[src/rtl/rvsteel_board_ctrl_pkg.sv]
// rvsteel_board_ctrl_pkg: sequencer state encoding and reset-cause codes
package rvsteel_board_ctrl_pkg;
    typedef enum logic [1:0] {
        HOLD         = 2'd0,
        RUN          = 2'd1,
        WAIT_RELEASE = 2'd2
    } state_t;
    localparam logic [1:0] CAUSE_POR    = 2'b00;
    localparam logic [1:0] CAUSE_BUTTON = 2'b01;
endpackage

[src/rtl/rvsteel_debouncer.sv]
// rvsteel_debouncer: two-flop synchronizer plus stable-count debouncer for one button
module rvsteel_debouncer #(
    parameter int DEBOUNCE_CYCLES = 500000
) (
    input  logic clock,
    input  logic reset_n,
    input  logic raw,
    output logic stable
);
    localparam int CW = $clog2(DEBOUNCE_CYCLES + 1);
    logic [1:0]    sync;
    logic [CW-1:0] count;
    // the cycle that would bring the count to DEBOUNCE_CYCLES commits the new level
    always_ff @(posedge clock or negedge reset_n) begin
        if (!reset_n) begin
            sync   <= '0;
            count  <= '0;
            stable <= 1'b0;
        end else begin
            sync <= {sync[0], raw};
            if (sync[1] == stable) begin
                count <= '0;
            end else if (count == CW'(DEBOUNCE_CYCLES - 1)) begin
                stable <= sync[1];
                count  <= '0;
            end else begin
                count <= count + 1'b1;
            end
        end
    end
endmodule

[src/rtl/rvsteel_board_ctrl.sv]
// rvsteel_board_ctrl: board reset/halt sequencer; RVSTEEL_HALT_LATCH_EN selects toggle-mode halt
module rvsteel_board_ctrl
    import rvsteel_board_ctrl_pkg::*;
#(
    parameter int DEBOUNCE_CYCLES   = 500000,
    parameter int RESET_HOLD_CYCLES = 16
) (
    input  logic       clock,
    input  logic       reset_n,
    input  logic       reset_button,
    input  logic       halt_button,
    output logic       soc_reset,
    output logic       soc_halt,
    output logic [1:0] reset_cause
);
    localparam int HW = (RESET_HOLD_CYCLES > 1) ? $clog2(RESET_HOLD_CYCLES) : 1;
    localparam logic [HW-1:0] HOLD_LAST = HW'(RESET_HOLD_CYCLES - 1);
    state_t        state, next;
    logic [HW-1:0] hold;
    logic          reset_db, halt_db, enter_wait;

    rvsteel_debouncer #(.DEBOUNCE_CYCLES(DEBOUNCE_CYCLES)) u_reset_db (
        .clock(clock), .reset_n(reset_n), .raw(reset_button), .stable(reset_db)
    );
    rvsteel_debouncer #(.DEBOUNCE_CYCLES(DEBOUNCE_CYCLES)) u_halt_db (
        .clock(clock), .reset_n(reset_n), .raw(halt_button), .stable(halt_db)
    );

    // a held reset button always wins, including over an expiring hold count
    always_comb begin
        next = reset_db ? WAIT_RELEASE :
               (state == WAIT_RELEASE) ? HOLD :
               (state == RUN) ? RUN :
               (state == HOLD && hold == HOLD_LAST) ? RUN : HOLD;
        enter_wait = (next == WAIT_RELEASE) && (state != WAIT_RELEASE);
    end

    always_ff @(posedge clock or negedge reset_n) begin
        if (!reset_n) begin
            state       <= HOLD;
            hold        <= '0;
            soc_reset   <= 1'b1;
            reset_cause <= CAUSE_POR;
        end else begin
            state     <= next;
            hold      <= (state == HOLD && next == HOLD) ? hold + 1'b1 : '0;
            soc_reset <= (next != RUN);
            if (state == WAIT_RELEASE && next == HOLD)
                reset_cause <= CAUSE_BUTTON;
        end
    end

`ifdef RVSTEEL_HALT_LATCH_EN
    logic halt_prev;
    always_ff @(posedge clock or negedge reset_n) begin
        if (!reset_n) begin
            halt_prev <= 1'b0;
            soc_halt  <= 1'b0;
        end else begin
            halt_prev <= halt_db;
            soc_halt  <= enter_wait ? 1'b0 : soc_halt ^ (halt_db & ~halt_prev);
        end
    end
`else
    always_ff @(posedge clock or negedge reset_n) begin
        if (!reset_n)
            soc_halt <= 1'b0;
        else
            soc_halt <= halt_db;
    end
`endif
endmodule

[config.mk]
export PLATFORM = asap7
export DESIGN_NAME = rvsteel_board_ctrl
export DESIGN_NICKNAME = d
export VERILOG_FILES = /design/src/rtl/rvsteel_board_ctrl_pkg.sv /design/src/rtl/rvsteel_debouncer.sv /design/src/rtl/rvsteel_board_ctrl.sv
export SDC_FILE = /design/constraint.sdc
export NUM_CORES = 1
export LEC_CHECK = 0
export BUFFER_PORTS_ARGS = -buffer_cell BUFx2_ASAP7_75t_R
export CAP_MARGIN = 20
export CORE_UTILIZATION = 60
export CORNER = BC
export CTS_CLUSTER_DIAMETER = 8
export DETAILED_ROUTE_END_ITERATION = 12
export PLACE_DENSITY_LB_ADDON = 0.08
export SETUP_SLACK_MARGIN = 50.0
export SYNTH_ARGS = -nofsm -noshare
export SYNTH_HDL_FRONTEND = slang
export SYNTH_SLANG_ARGS = --single-unit
[constraint.sdc]
# times in ps, capacitances in fF
create_clock -name clock -period 310 [get_ports clock]
set_input_delay 31 -clock clock [delete_from_list [all_inputs] [get_ports clock]]
set_output_delay 31 -clock clock [all_outputs]
set_load 0.5 [all_outputs]
; ---- Word level (Yosys, flattened, before mapping)
; Cells that the tools add are included.
[classes]
n_reduce_logical = 7
bitwise_logic = 2
mux = 9
order_cmp = 0
shift = 0
multipliers = 0
n_eq_ne = 8
n_addsub = 3
div_mod_pow = 0
[op_table]
columns = cell, count
row1 = 2-to-1 mux 19 bit, 4
row2 = adder 19 x 1 -> 19 bit (second input constant), 2
row3 = == test 19 bit (second input constant), 2
row4 = adder 4 x 1 -> 4 bit (second input constant), 1
row5 = == test 4 bit (second input constant), 1
row6 = zero test 2 bit, 2
row7 = 2-to-1 mux 4 bit, 1
row8 = AND reduction 2 bit, 2
row9 = logical AND 1 bit, 3
row10 = 2-to-1 mux 1 bit, 3
row11 = == test 1 bit, 2
row12 = == test 2 x 1 -> 1 bit (second input constant), 1
row13 = == test 2 bit (second input constant), 1
row14 = 2-to-1 mux 2 bit, 1
row15 = inequality test 2 x 1 -> 1 bit (second input constant), 1
row16 = NOT 1 bit, 2
[word_totals]
mem_count = 0
wordCells = 40
mem_bits_ro = 0
reg_bits = 53
ram_bits = 0
input_bits = 4
output_inout_bits = 4
latch_bits = 0

; ---- Logic depth before layout (Yosys ltp)
; Gate-level depths: netlist (run 1).
[logic_depth]
depth_word = 9
mapped_depth = 6
ltp_nobuf = 4

; ---- Cells and area by module
; Synthesis (run 1) repeated with hierarchy kept, for this count alone.
[hier_totals]
cells_unflattened = 225
hier_area_um2 = 37.369
[by_module_without_submodules]
columns = module, area_per_inst_um2, cells_per_inst, n_inst, seq_area_each_um2
row1 = rvsteel_debouncer (u_halt_db), 16.330, 99, 1, 8.340
row2 = rvsteel_debouncer (u_reset_db), 15.819, 95, 1, 8.340
row3 = rvsteel_board_ctrl, 5.220, 31, 1, 3.412

; ---- Worst setup path after synthesis (run 1)
; No wires, ideal clock.
[synth_path]
path_type = register -> register
from = register u_halt_db.count[0]
to = register u_halt_db.count[13]
n_path_buf = 1
required_ps = 304.1
setup_time_ps = 5.9
path_slack_ps = 116.0
period_less_slack_ps = 194.0
arrival_time_ps = 188.1
path_stages_with_launch = 6
path_cell_list = DFFASRHQNx1 > OR5x1 > BUFx6f > OR4x1 > OA31x2 > OA211x2
[synth_via]
elab_chain_cells = 3
elab_cells_between_ends = 4
cone_classes = 1 x add/sub / 1 x eq/ne / 2 x mux
[synth_rtl]
columns = item, line
row1 = from (decl), rvsteel_debouncer.sv:12  ; logic [CW-1:0] count;
row2 = from (signal assigned), rvsteel_debouncer.sv:27  ; count <= count + 1'b1;
row3 = adder 19 x 1 -> 19 bit / == test 19 bit (equally long branches), "rvsteel_debouncer.sv:27, rvsteel_debouncer.sv:23"
row4 = 2-to-1 mux 19 bit *, rvsteel_debouncer.sv:23  ; end else if (count == CW'(DEBOUNCE_CYCLES - 1)) begin
row5 = 2-to-1 mux 19 bit *, rvsteel_debouncer.sv:21  ; if (sync[1] == stable) begin
; Every way passes the cells marked *; elsewhere a longest branch is shown, timed or not.
; A chain may end at the register's enable or synchronous reset.

; ---- Worst setup path in the final report (run 1)
[layout_path]
from = register u_reset_db.count[0]
to = register u_reset_db.count[16]
[layout_via]
elab_chain_cells = 3
elab_cells_between_ends = 4
cone_classes = 1 x add/sub / 1 x eq/ne / 2 x mux
[layout_rtl]
columns = item, line
row1 = from (decl), rvsteel_debouncer.sv:12
row2 = from (signal assigned), rvsteel_debouncer.sv:27
row3 = adder 19 x 1 -> 19 bit / == test 19 bit (equally long branches), "rvsteel_debouncer.sv:27, rvsteel_debouncer.sv:23"
row4 = 2-to-1 mux 19 bit *, rvsteel_debouncer.sv:23
row5 = 2-to-1 mux 19 bit *, rvsteel_debouncer.sv:21
; Marked as above.

==> results of run 1 <==
area by class of cell:
cell class                      instances  area (sq um)
Multi-Input combinational cell        148          15.8
Timing Repair Buffer                   10         0.729
Tie cell                               54          2.36
Tap cell                               58          1.69
Inverter                               24          1.05
Clock buffer                            8         0.904
Fill cell                             347          19.1
Sequential cell                        53          20.1
per-layer routing:
layer  vias to the layer above  track usage  part of all wire
M2                        1256        0.157              0.39
M7                           -            0                 0
M5                           0       0.0168             0.017
M6                           0            0                 0
M1                         871            -                 -
M4                          11       0.0182             0.084
M3                         112        0.139              0.50
power by group:
group,leakage [uW],switching [uW],internal [uW]
registers,0.00542,4.13,152
logic,0.0114,16.7,7.74
clock network,0.000718,77.6,70.1
total,0.0175,98.4,230
Yosys cell counts, types with 2 or more instances:
cell | count | area, sq um
AND4x1 | 6 | 0.612
AND2x2 | 8 | 0.700
AOI21x1 | 3 | 0.350
AO31x2 | 3 | 0.700
NAND2x1 | 15 | 1.31
OR4x1 | 13 | 1.33
BUFx3 | 2 | 0.175
AND3x1 | 21 | 1.84
OR5x1 | 3 | 0.350
XOR2x2 | 6 | 0.962
DFFASRHQNx1 | 53 | 20.1
AO21x1 | 2 | 0.175
NOR3x1 | 3 | 0.481
OR2x2 | 12 | 1.05
BUFx2 | 6 | 0.437
INVx1 | 24 | 1.05
OAI21x1 | 15 | 1.75
OA21x2 | 4 | 0.408
OA211x2 | 4 | 0.467
NOR2x1 | 8 | 0.700
AND5x1 | 2 | 0.233
XNOR2x2 | 4 | 0.642
OR3x1 | 11 | 0.962
through the flow:
stage,worst slack [ps],hold slack (ps),std cells,total power [uW]
2_1_floorplan,116,5.21,288,178
3_3_place_gp,98.0,31.0,343,184
3_5_place_dp,94.1,31.9,343,184
4_1_cts,88.5,7.73,355,330
5_1_grt,82.8,6.70,355,339
6_report,86.5,8.67,355,328
cells by family (layout without fill, tap and decap cells):
logic type / count (synthesis) / after routing
AND/OR/NAND/NOR: 105 / 105
flip-flops: 53 / 53
AO/OA/AOI/OAI: 33 / 33
buffers and inverters: 33 / 42
XOR/XNOR: 10 / 10
other: 2 / 54
registers in the layout (all words and copies together), names as in the netlist:
signal             cells
u_reset_db.count      19
u_halt_db.count       19
soc_halt               1
u_reset_db.sync        2
hold                   4
soc_reset              1
reset_cause            1
u_halt_db.stable       1
u_reset_db.stable      1
state                  2
u_halt_db.sync         2
what timing repair did:
action,in CTS,in global routing
gates resized for setup,0,0
endpoints found under the setup margin,0,0
hold buffers,4,0
hold endpoints to repair,2,0
setup buffers,0,0
worst reg2reg max path, delay by kind of cell, from the launching register on:
family	cells	stage delay (ps)
AO/OA/AOI/OAI	1	18
flip-flops	1	61
AND/OR/NAND/NOR	3	132
path summary, 6_finish.rpt:
check                                     from                   end  cells past startpoint
min in group asynchronous              reset_n    u_halt_db.count[2]                      1
min                                halt_button     u_halt_db.sync[0]                      3
max reg2reg                u_reset_db.count[0]  u_reset_db.count[16]                      4
min reg2reg                 u_reset_db.sync[0]    u_reset_db.sync[1]                      1
max in group asynchronous              reset_n             soc_reset                      1
max                        u_reset_db.count[0]  u_reset_db.count[16]                      4
==> summary.md, run 1 <==
| Metric | Value |
|---|---|
| Hold Crit Class | input port to flop |
| RSZ-0062 raised after global routing | false |
| M2 WL | 204 um |
| Final WL | 522 um |
| FF-to-FF setup slack | 87 ps |
| Top Ports | 8 |
| H-tree depth | 2 |
| IO Port Bufs | 6 |
| Critical path peak fanout | 10 |
| Residual DRC count | 0 |
| DR pass1 iterations | 3 |
| Worst slew margin | 0.480 |
| Dpl hpwl | 366 um |
| Seq cells post-synth | between 50 and 60 |
| Drt via density | 6.34 |
| Setup TNS | 0 ps |
| LEAKAGE | ~0.018 uW |
| Ys Warns | 1 |
| Antenna viol nets, final | 0 |
| PD cells | 7700 nW/um^2 |
| Dpl cell area | 41.4 sq um |
| M3 wire len | 263 um |
| CP Class | flop to flop |
| Initial Util | 0.612 |
| Post-synthesis simple-gate area fraction | 0.264 |
| Total CTS buffers | 5 |
| Final worst path period need | 223 ps |
| Ys async rst share | 1.00 |
| Post-synthesis sequential area ratio | 0.532 |
| Xor and xnor area share after synthesis | 0.0424 |
| Least-Margin Pin Slew | 166 ps |
| Final Hold Viols | 0 |
| Period utilization | 0.721 |
| Mapped cell area | 37.8 sq um |
| Layout area overhead | 12.8% |
| Clock skew | 4.71 ps |
| Final setup viols | 0 |
| Nets | 300 |
| Vias | 2250 |
| Syn_area_per_cell | roughly 0.16 sq um |
| CTS Sinks | 53 |
| WP buf/inv | 0 |
| # diodes | 0 |
| Compound-Gate Fraction of Synth Area | 0.112 |
| Vias in the first global route | 2027 |
| Main synth FF type | DFFASRHQNx1 |
| Avg WL per Cell | about 1.5 um |
| Most frequent cells in the layout | 53 x DFFASRHQNx1, 53 x TIEHIx1, 24 x INVx1 |
| Post-synthesis adder-cell area fraction | 0 |
| Max Cap Viol | 0 |
| Crit-path slowest cell | DFFASRHQNx1 |
| Core ar. | 61.7 sq um |
| Final Util | 0.691 |
| Gate Count Post-Synth | 236 |
| Largest net degree at the start of global routing | 54 |
| Detailed Route Iter0 Violations | 36 |
| Nature of the critical path startpoint | flop |
| Crit-path cells | OR5x1 -> OR3x1 -> OAI21x1 -> AND4x1 |
| Distinct cells, synth | 31 |
| Die height | 9.94 um |
| Worst path arrival time | 252 ps |
| Top Family by Delay on Critical Path | simple AND/OR/NAND/NOR gates |
| Largest family of logic cells by synthesized area | simple AND/OR/NAND/NOR gates |
| Die Area | 98.7 sq um |
| TritonCTS clock tree | built |
| Total global-route track usage | 0.0678 |
| Clk Latency, worst-skew pair | 42 ps |
| Data required, critical path | 339 ps |
| M4 WL | 44 um |
| Final instance area | 42.6 sq um |
| GRT overflow | 0 |
| CP max stage delay | a little over 60 ps |
| Clk root buf | BUFx2 |
| Pins Over Slew Limit | 0 |
| Share of cells above drive strength 1 | 0.209 |
| Die Wd | 9.94 um |
| Clock Path Buffers | 2 |
| FP Rows | 29 |
| CP endpoint kind | flop |
| FMAX | between 4000 and 5000 MHz |
| Status | complete, no violations |
| RD Place Congestion | ~0.53 |
| CTS clk-pin slew, worst paths | between 30 and 40 ps |
| First-pass GRT wire length | 876 um |
| VDD IR max | roughly 2400 uV |
Power figures use the tool's default switching activity.
==> run 2: changes to the inputs <==
Clock period 310 ps to 232 ps, I/O delays scaled along.
==> run 2 against run 1 <==
Effect of this change:
- the run now ends with hold timing unresolved
- worst hold slack worse by 12 ps
- clock skew up 0.47 ps
- global-route usage rose by 0.70 points
- wire length rose by 11%
- sequential power grew 31%
- register-to-register slack got worse by 38 ps
- final area increased by 5.8%
- clock power increased by 3%
- critical path depth stayed put
==> summary.md, run 2 (synthesis results as in run 1) <==
| Metric | Value |
|---|---|
| Status | finished with violations |
| Violated checks | hold timing |
| Dpl hpwl | ~380 um |
| Avg WL per Cell | 1.51 um |
| Fin cells | 384 |
| Final WL | just under 600 um |
| Drt via density | 6.37 |
| Worst path arrival time | 222 ps |
| Largest net degree at the start of global routing | 41 |
| # diodes | 0 |
| Most frequent cells in the layout | 53 x DFFASRHQNx1, 53 x TIEHIx1, 28 x BUFx3 |
| FF-to-FF setup slack | between 40 and 50 ps |
| Residual DRC count | 0 |
| Die Area | 98.7 sq um |
| Initial Util | 0.612 |
| Clk root buf | BUFx2 |
| CTS Sinks | 53 |
| Vias | 2446 |
| Core ar. | about 60 sq um |
| Data required, critical path | 271 ps |
| TritonCTS clock tree | built |
| Critical path peak fanout | 6 |
| FMAX | 5450 MHz |
| Final worst path period need | 183 ps |
| Total CTS buffers | 5 |
| Nets | between 300 and 400 |
| CP Class | flop to flop |
| First-pass GRT wire length | 974 um |
| FP Rows | 29 |
| Clk Latency, worst-skew pair | 42 ps |
| Antenna viol nets, final | 0 |
| GRT overflow | 0 |
| Top Ports | 8 |
| Period utilization | 0.790 |
| Design Power | roughly 400 uW |
| Total global-route track usage | 0.0748 |
| RSZ-0062 raised after global routing | true |
| Final setup viols | 0 |
| Register-to-Register Path Depth | 4 |
| Die Wd | 9.94 um |
| Placed insts | 347 |
| Share of cells above drive strength 1 | 0.285 |
| Hold Crit Class | input port to asynchronous set/reset pin |
| H-tree depth | 2 |
| Nature of the critical path startpoint | flop |
| IO Port Bufs | 6 |
| Final Util | 0.731 |
| Max Cap Viol | 0 |
| DR pass1 iterations | 2 |
| RD Place Congestion | between 0.5 and 0.6 |
| Layout area overhead | 19.3% |
| Detailed Route Iter0 Violations | 42 |
| VDD IR max | 2760 uV |
| Setup TNS | 0 ps |
| LEAKAGE | 0.0214 uW |
| Crit-path slowest cell | DFFASRHQNx1 |
| Worst R2R Start | u_halt_db.count[0] |
| Vias in the first global route | 2218 |
| Clock skew | slightly above 5 ps |
| Least-Margin Pin Slew | 136 ps |
| Min Hold Slack | -2.94 ps |
| Clock Path Buffers | 2 |
| Pins Over Slew Limit | 0 |
| CP endpoint kind | flop |
| CTS clk-pin slew, worst paths | 30 ps |
| Die height | 9.94 um |
| Reg-to-Reg End | u_halt_db.count[13] |
| CP max stage delay | 48 ps |
| Top flop regs | u_halt_db.count x19, u_reset_db.count x19, hold x4 |
| PD cells | 8940 nW/um^2 |
| Worst slew margin | 0.574 |
| Crit-path cells | OR5x1 -> OR4x1 -> OA31x2 -> OA211x2 |
| Final Hold Viols | 5 |
run 2: changes by cell type in the layout (fill, tap and decap cells not counted), sizes merged:
cell | previous run | this run
BUF | 18 | 47
run 2: layout make-up:
class                      count  area (sq um)
clock buffer                   7         0.612
fill                         329          16.6
inverter                      24          1.05
multi-input combinational    148          16.0
sequential                    53          20.1
tap                           58          1.69
tie                           54          2.36
timing repair buffer          40          3.32
run 2: worst max path at each step:
stage | from | endpoint | slack [ps] | depth (start not counted)
after floorplan | u_halt_db.count[0] | u_halt_db.count[13] | 38 | 5
after global placement | u_halt_db.count[0] | u_halt_db.count[18] | 36 | 4
after detailed placement | u_halt_db.count[0] | u_halt_db.count[18] | 33 | 4
after CTS | u_halt_db.count[4] | u_halt_db.count[13] | 50 | 4
after global routing | u_halt_db.count[0] | u_halt_db.count[13] | 45 | 4
final | u_halt_db.count[0] | u_halt_db.count[13] | 49 | 4
run 2: report_power, final:
group	switching, uW	internal [uW]
sequential	2.41	203
clock	99.1	54.3
combinational	27.5	17.1
run 2: stage by stage:
| step | hold WS (ps) | area [sq um] | worst slack [ps] |
|---|---|---|---|
| finish | -2.94 | 45.1 | 48.7 |
| global route | -2.82 | 45.1 | 44.8 |
| CTS | 2.22 | 44.5 | 50.1 |
| detailed placement | 24.3 | 41.8 | 32.8 |
| global placement | 24.3 | 41.8 | 36.2 |
| floorplan | -2.59 | 40.1 | 38.0 |
run 2: worst max-delay path: cells and delay by family (launching register included):
kind | cells | cell delay, ps
compound gates | 2 | 52
flops | 1 | 48
simple gates | 2 | 80
run 2: routing by layer:
metal  up-vias  global-route usage  routed length, um
M1         930                   -                  -
M2        1386               0.173                223
M3         121               0.157                297
M4           9              0.0207                 55
M5           0              0.0142                  6
M6           0                   0                  0
M7           -                   0                  0
run 2: what timing repair did:
| item | 4_1_cts | 5_1_grt |
|---|---|---|
| endpoints found under the hold margin | 2 | 0 |
| setup buffers | 17 | 7 |
| hold buffers | 6 | 0 |
| endpoints found under the setup margin | 23 | 10 |
| pin swaps | 5 | 5 |
| gates resized for setup | 3 | 0 |
==> run 3: changes to the inputs <==
Settings changed: ABC_AREA set to 1.
Clock period 232 ps to 170 ps, I/O delays scaled along.
==> run 3 against run 2 <==
Effect of this change:
- the flow now finishes without violations
- sequential power up 37%
- combinational power is 50% higher
- non-clock buffer count up 46
- final cell count increased by 28%
- wire length is 27% higher
==> summary.md, run 3 <==
| Metric | Value |
|---|---|
| CP endpoint kind | flop |
| Layout area overhead | 31.6% |
| Clk Latency, worst-skew pair | 45 ps |
| Clk root buf | BUFx2 |
| H-tree depth | 2 |
| Vias | 2862 |
| Least-Margin Pin Slew | 57.7 ps |
| Largest net degree at the start of global routing | 25 |
| Seq cells post-synth | 53 |
| Fin cells | 492 |
| Final instance area | between 50 and 60 sq um |
| Top flop regs | u_halt_db.count x19, u_reset_db.count x19, hold x4 |
| IO Port Bufs | 6 |
| Gate Count Post-Synth | between 200 and 300 |
| Initial Util | 0.629 |
| Placed insts | 432 |
| VDD IR max | 5260 uV |
| Total global-route track usage | 0.0841 |
| Final Hold Viols | 0 |
| GRT overflow | 0 |
| CTS Sinks | 53 |
| CP Class | flop to flop |
| Post-synth top area cell | DFFASRHQNx1 |
| FP Rows | 30 |
| Ys Warns | 1 |
| Final setup viols | 0 |
| PD cells | 10200 nW/um^2 |
| Pins Over Slew Limit | 0 |
| Ys async rst share | 1.00 |
| LEAKAGE | 0.0309 uW |
| First-pass GRT wire length | around 1200 um |
| Most frequent cells in the layout | 65 x BUFx3, 53 x DFFASRHQNx1, 53 x TIEHIx1 |
| Top Ports | 8 |
| Max Cap Viol | 0 |
| Antenna viol nets, final | 0 |
| Clock skew | 5.65 ps |
| Post-synthesis sequential area ratio | 0.471 |
| TritonCTS clock tree | built |
| Worst path arrival time | 198 ps |
| Dpl hpwl | between 500 and 600 um |
| Top post-synthesis cells by area | DFFASRHQNx1 47%, NOR2x1 8.2%, NAND2x1 7.2% |
| CTS clk-pin slew, worst paths | 39 ps |
| Avg WL per Cell | 1.50 um |
| Die height | around 10 um |
| Period utilization | 0.991 |
| Final WL | 738 um |
| Detailed Route Iter0 Violations | 35 |
| Total CTS buffers | 5 |
| Final worst path period need | 168 ps |
| Die Wd | 10.4 um |
| Core ar. | 67.8 sq um |
| DR pass1 iterations | 4 |
| Commonest non-fill, non-tap cell in the layout | BUFx3 |
| FMAX | 5940 MHz |
| Clock Path Buffers | 2 |
| Residual DRC count | 0 |
| Critical path peak fanout | 8 |
| Worst slew margin | 0.820 |
| Top-count cell post-synth | DFFASRHQNx1 |
| Top-area cell type share of the netlist area | 0.471 |
| Distinct cells, synth | 28 |
| RD Place Congestion | between 0.5 and 0.6 |
| Mapped cell area | 42.6 sq um |
| Nature of the critical path startpoint | flop |
| Hold Crit Class | input port to asynchronous set/reset pin |
| Syn_area_per_cell | about 0.15 sq um |
| Die Area | roughly 110 sq um |
| Dpl cell area | 49.9 sq um |
| Data required, critical path | 200 ps |
| # diodes | 0 |
| Share of cells above drive strength 1 | 0.333 |
| Final setup margin | 1.58 ps |
| Commonest cells in the netlist | 53 x DFFASRHQNx1, 40 x NOR2x1, 38 x INVx1 |
| Main synth FF type | DFFASRHQNx1 |
| Vias in the first global route | 2752 |
| Drt via density | 5.82 |
| Status | complete, no violations |
| RSZ-0062 raised after global routing | true |
| Nets | 435 |
| Post-Place Worst Slack | 0.537 ps |
## run 3: cell types whose count changed after synthesis, sizes merged, moves of 10 or more
| cell | change |
|---|---|
| NOR2 | +37 |
| NAND2 | +23 |
| INV | +16 |
| AO21 | +13 |
| OR3 | -12 |
| OR4 | -12 |
| AOI21 | +11 |
| OR2 | -10 |
## run 3: routing by layer
layer / global-route usage / wire [um]
M3: 0.202 / 439
M2: 0.173 / 246
M6: 0 / 0
M7: 0 / 0
M5: 0.0127 / 8
M4: 0.0159 / 44
## run 3: critical path: stages (launching register included)
cell and delay, ps:
DFFASRHQNx1 56, NOR2x2 13, NAND2x2 23, INVx6 9
NAND3x2 11, OAI21x1 10, BUFx6f 18, AOI21x1 11
## run 3: kinds of logic after synthesis
kind of cell / synth area share
xor gates and xnor gates: 0.0226
AOI/OAI and AO/OA: 0.0961
other: 0.00205
buffers and inverters: 0.0554
DFF: 0.471
and+or+nand+nor: 0.352
## run 3: worst paths after layout
check                                        start             endpoint  slack (ps)  depth (start not counted)
min in group clock                     halt_button    u_halt_db.sync[0]           4                          4
worst max register to register  u_halt_db.count[0]  u_halt_db.count[13]           2                          7
worst min-delay path                       reset_n  u_reset_db.count[9]           3                          4
worst max-delay path            u_halt_db.count[0]  u_halt_db.count[13]           2                          7
max in group asynchronous                  reset_n            soc_reset         132                          4
worst min register to register   u_halt_db.sync[0]    u_halt_db.sync[1]          32                          1
## run 3: report_power, final
group	internal (uW)	switching, uW
Combinational	25.4	41.5
Clock	58.5	167
Sequential	276	5.19
## run 3: cell type report
| class | instances | area [sq um] |
|---|---|---|
| Multi-Input combinational cell | 191 | 21.2 |
| Clock inverter | 3 | 0.525 |
| Tie cell | 54 | 2.36 |
| Sequential cell | 53 | 20.1 |
| Clock buffer | 5 | 0.365 |
| Inverter | 40 | 2.00 |
| Tap cell | 60 | 1.75 |
| Fill cell | 278 | 11.7 |
| Timing Repair Buffer | 86 | 7.84 |
## run 3: timing repair
item                                   in CTS  in global routing
hold buffers                                9                  0
setup endpoints to repair                  49                 48
setup buffers                              34                  9
resized for setup                          15                  5
pin swaps                                  41                 24
endpoints found under the hold margin      16                  0
gates cloned                                0                  0
## run 3: through the flow
| step | hold slack (ps) | utilization | TNS (ps) | total power, uW |
|---|---|---|---|---|
| floorplan | -8.79 | - | 0 | 323 |
| global placement | 18.1 | 0.736 | 0 | 341 |
| detailed placement | 18.2 | 0.736 | 0 | 341 |
| CTS | 1.09 | 0.812 | 0 | 575 |
| global route | -0.0642 | 0.827 | -35.2 | 595 |
| finish | 2.51 | 0.827 | 0 | 573 |
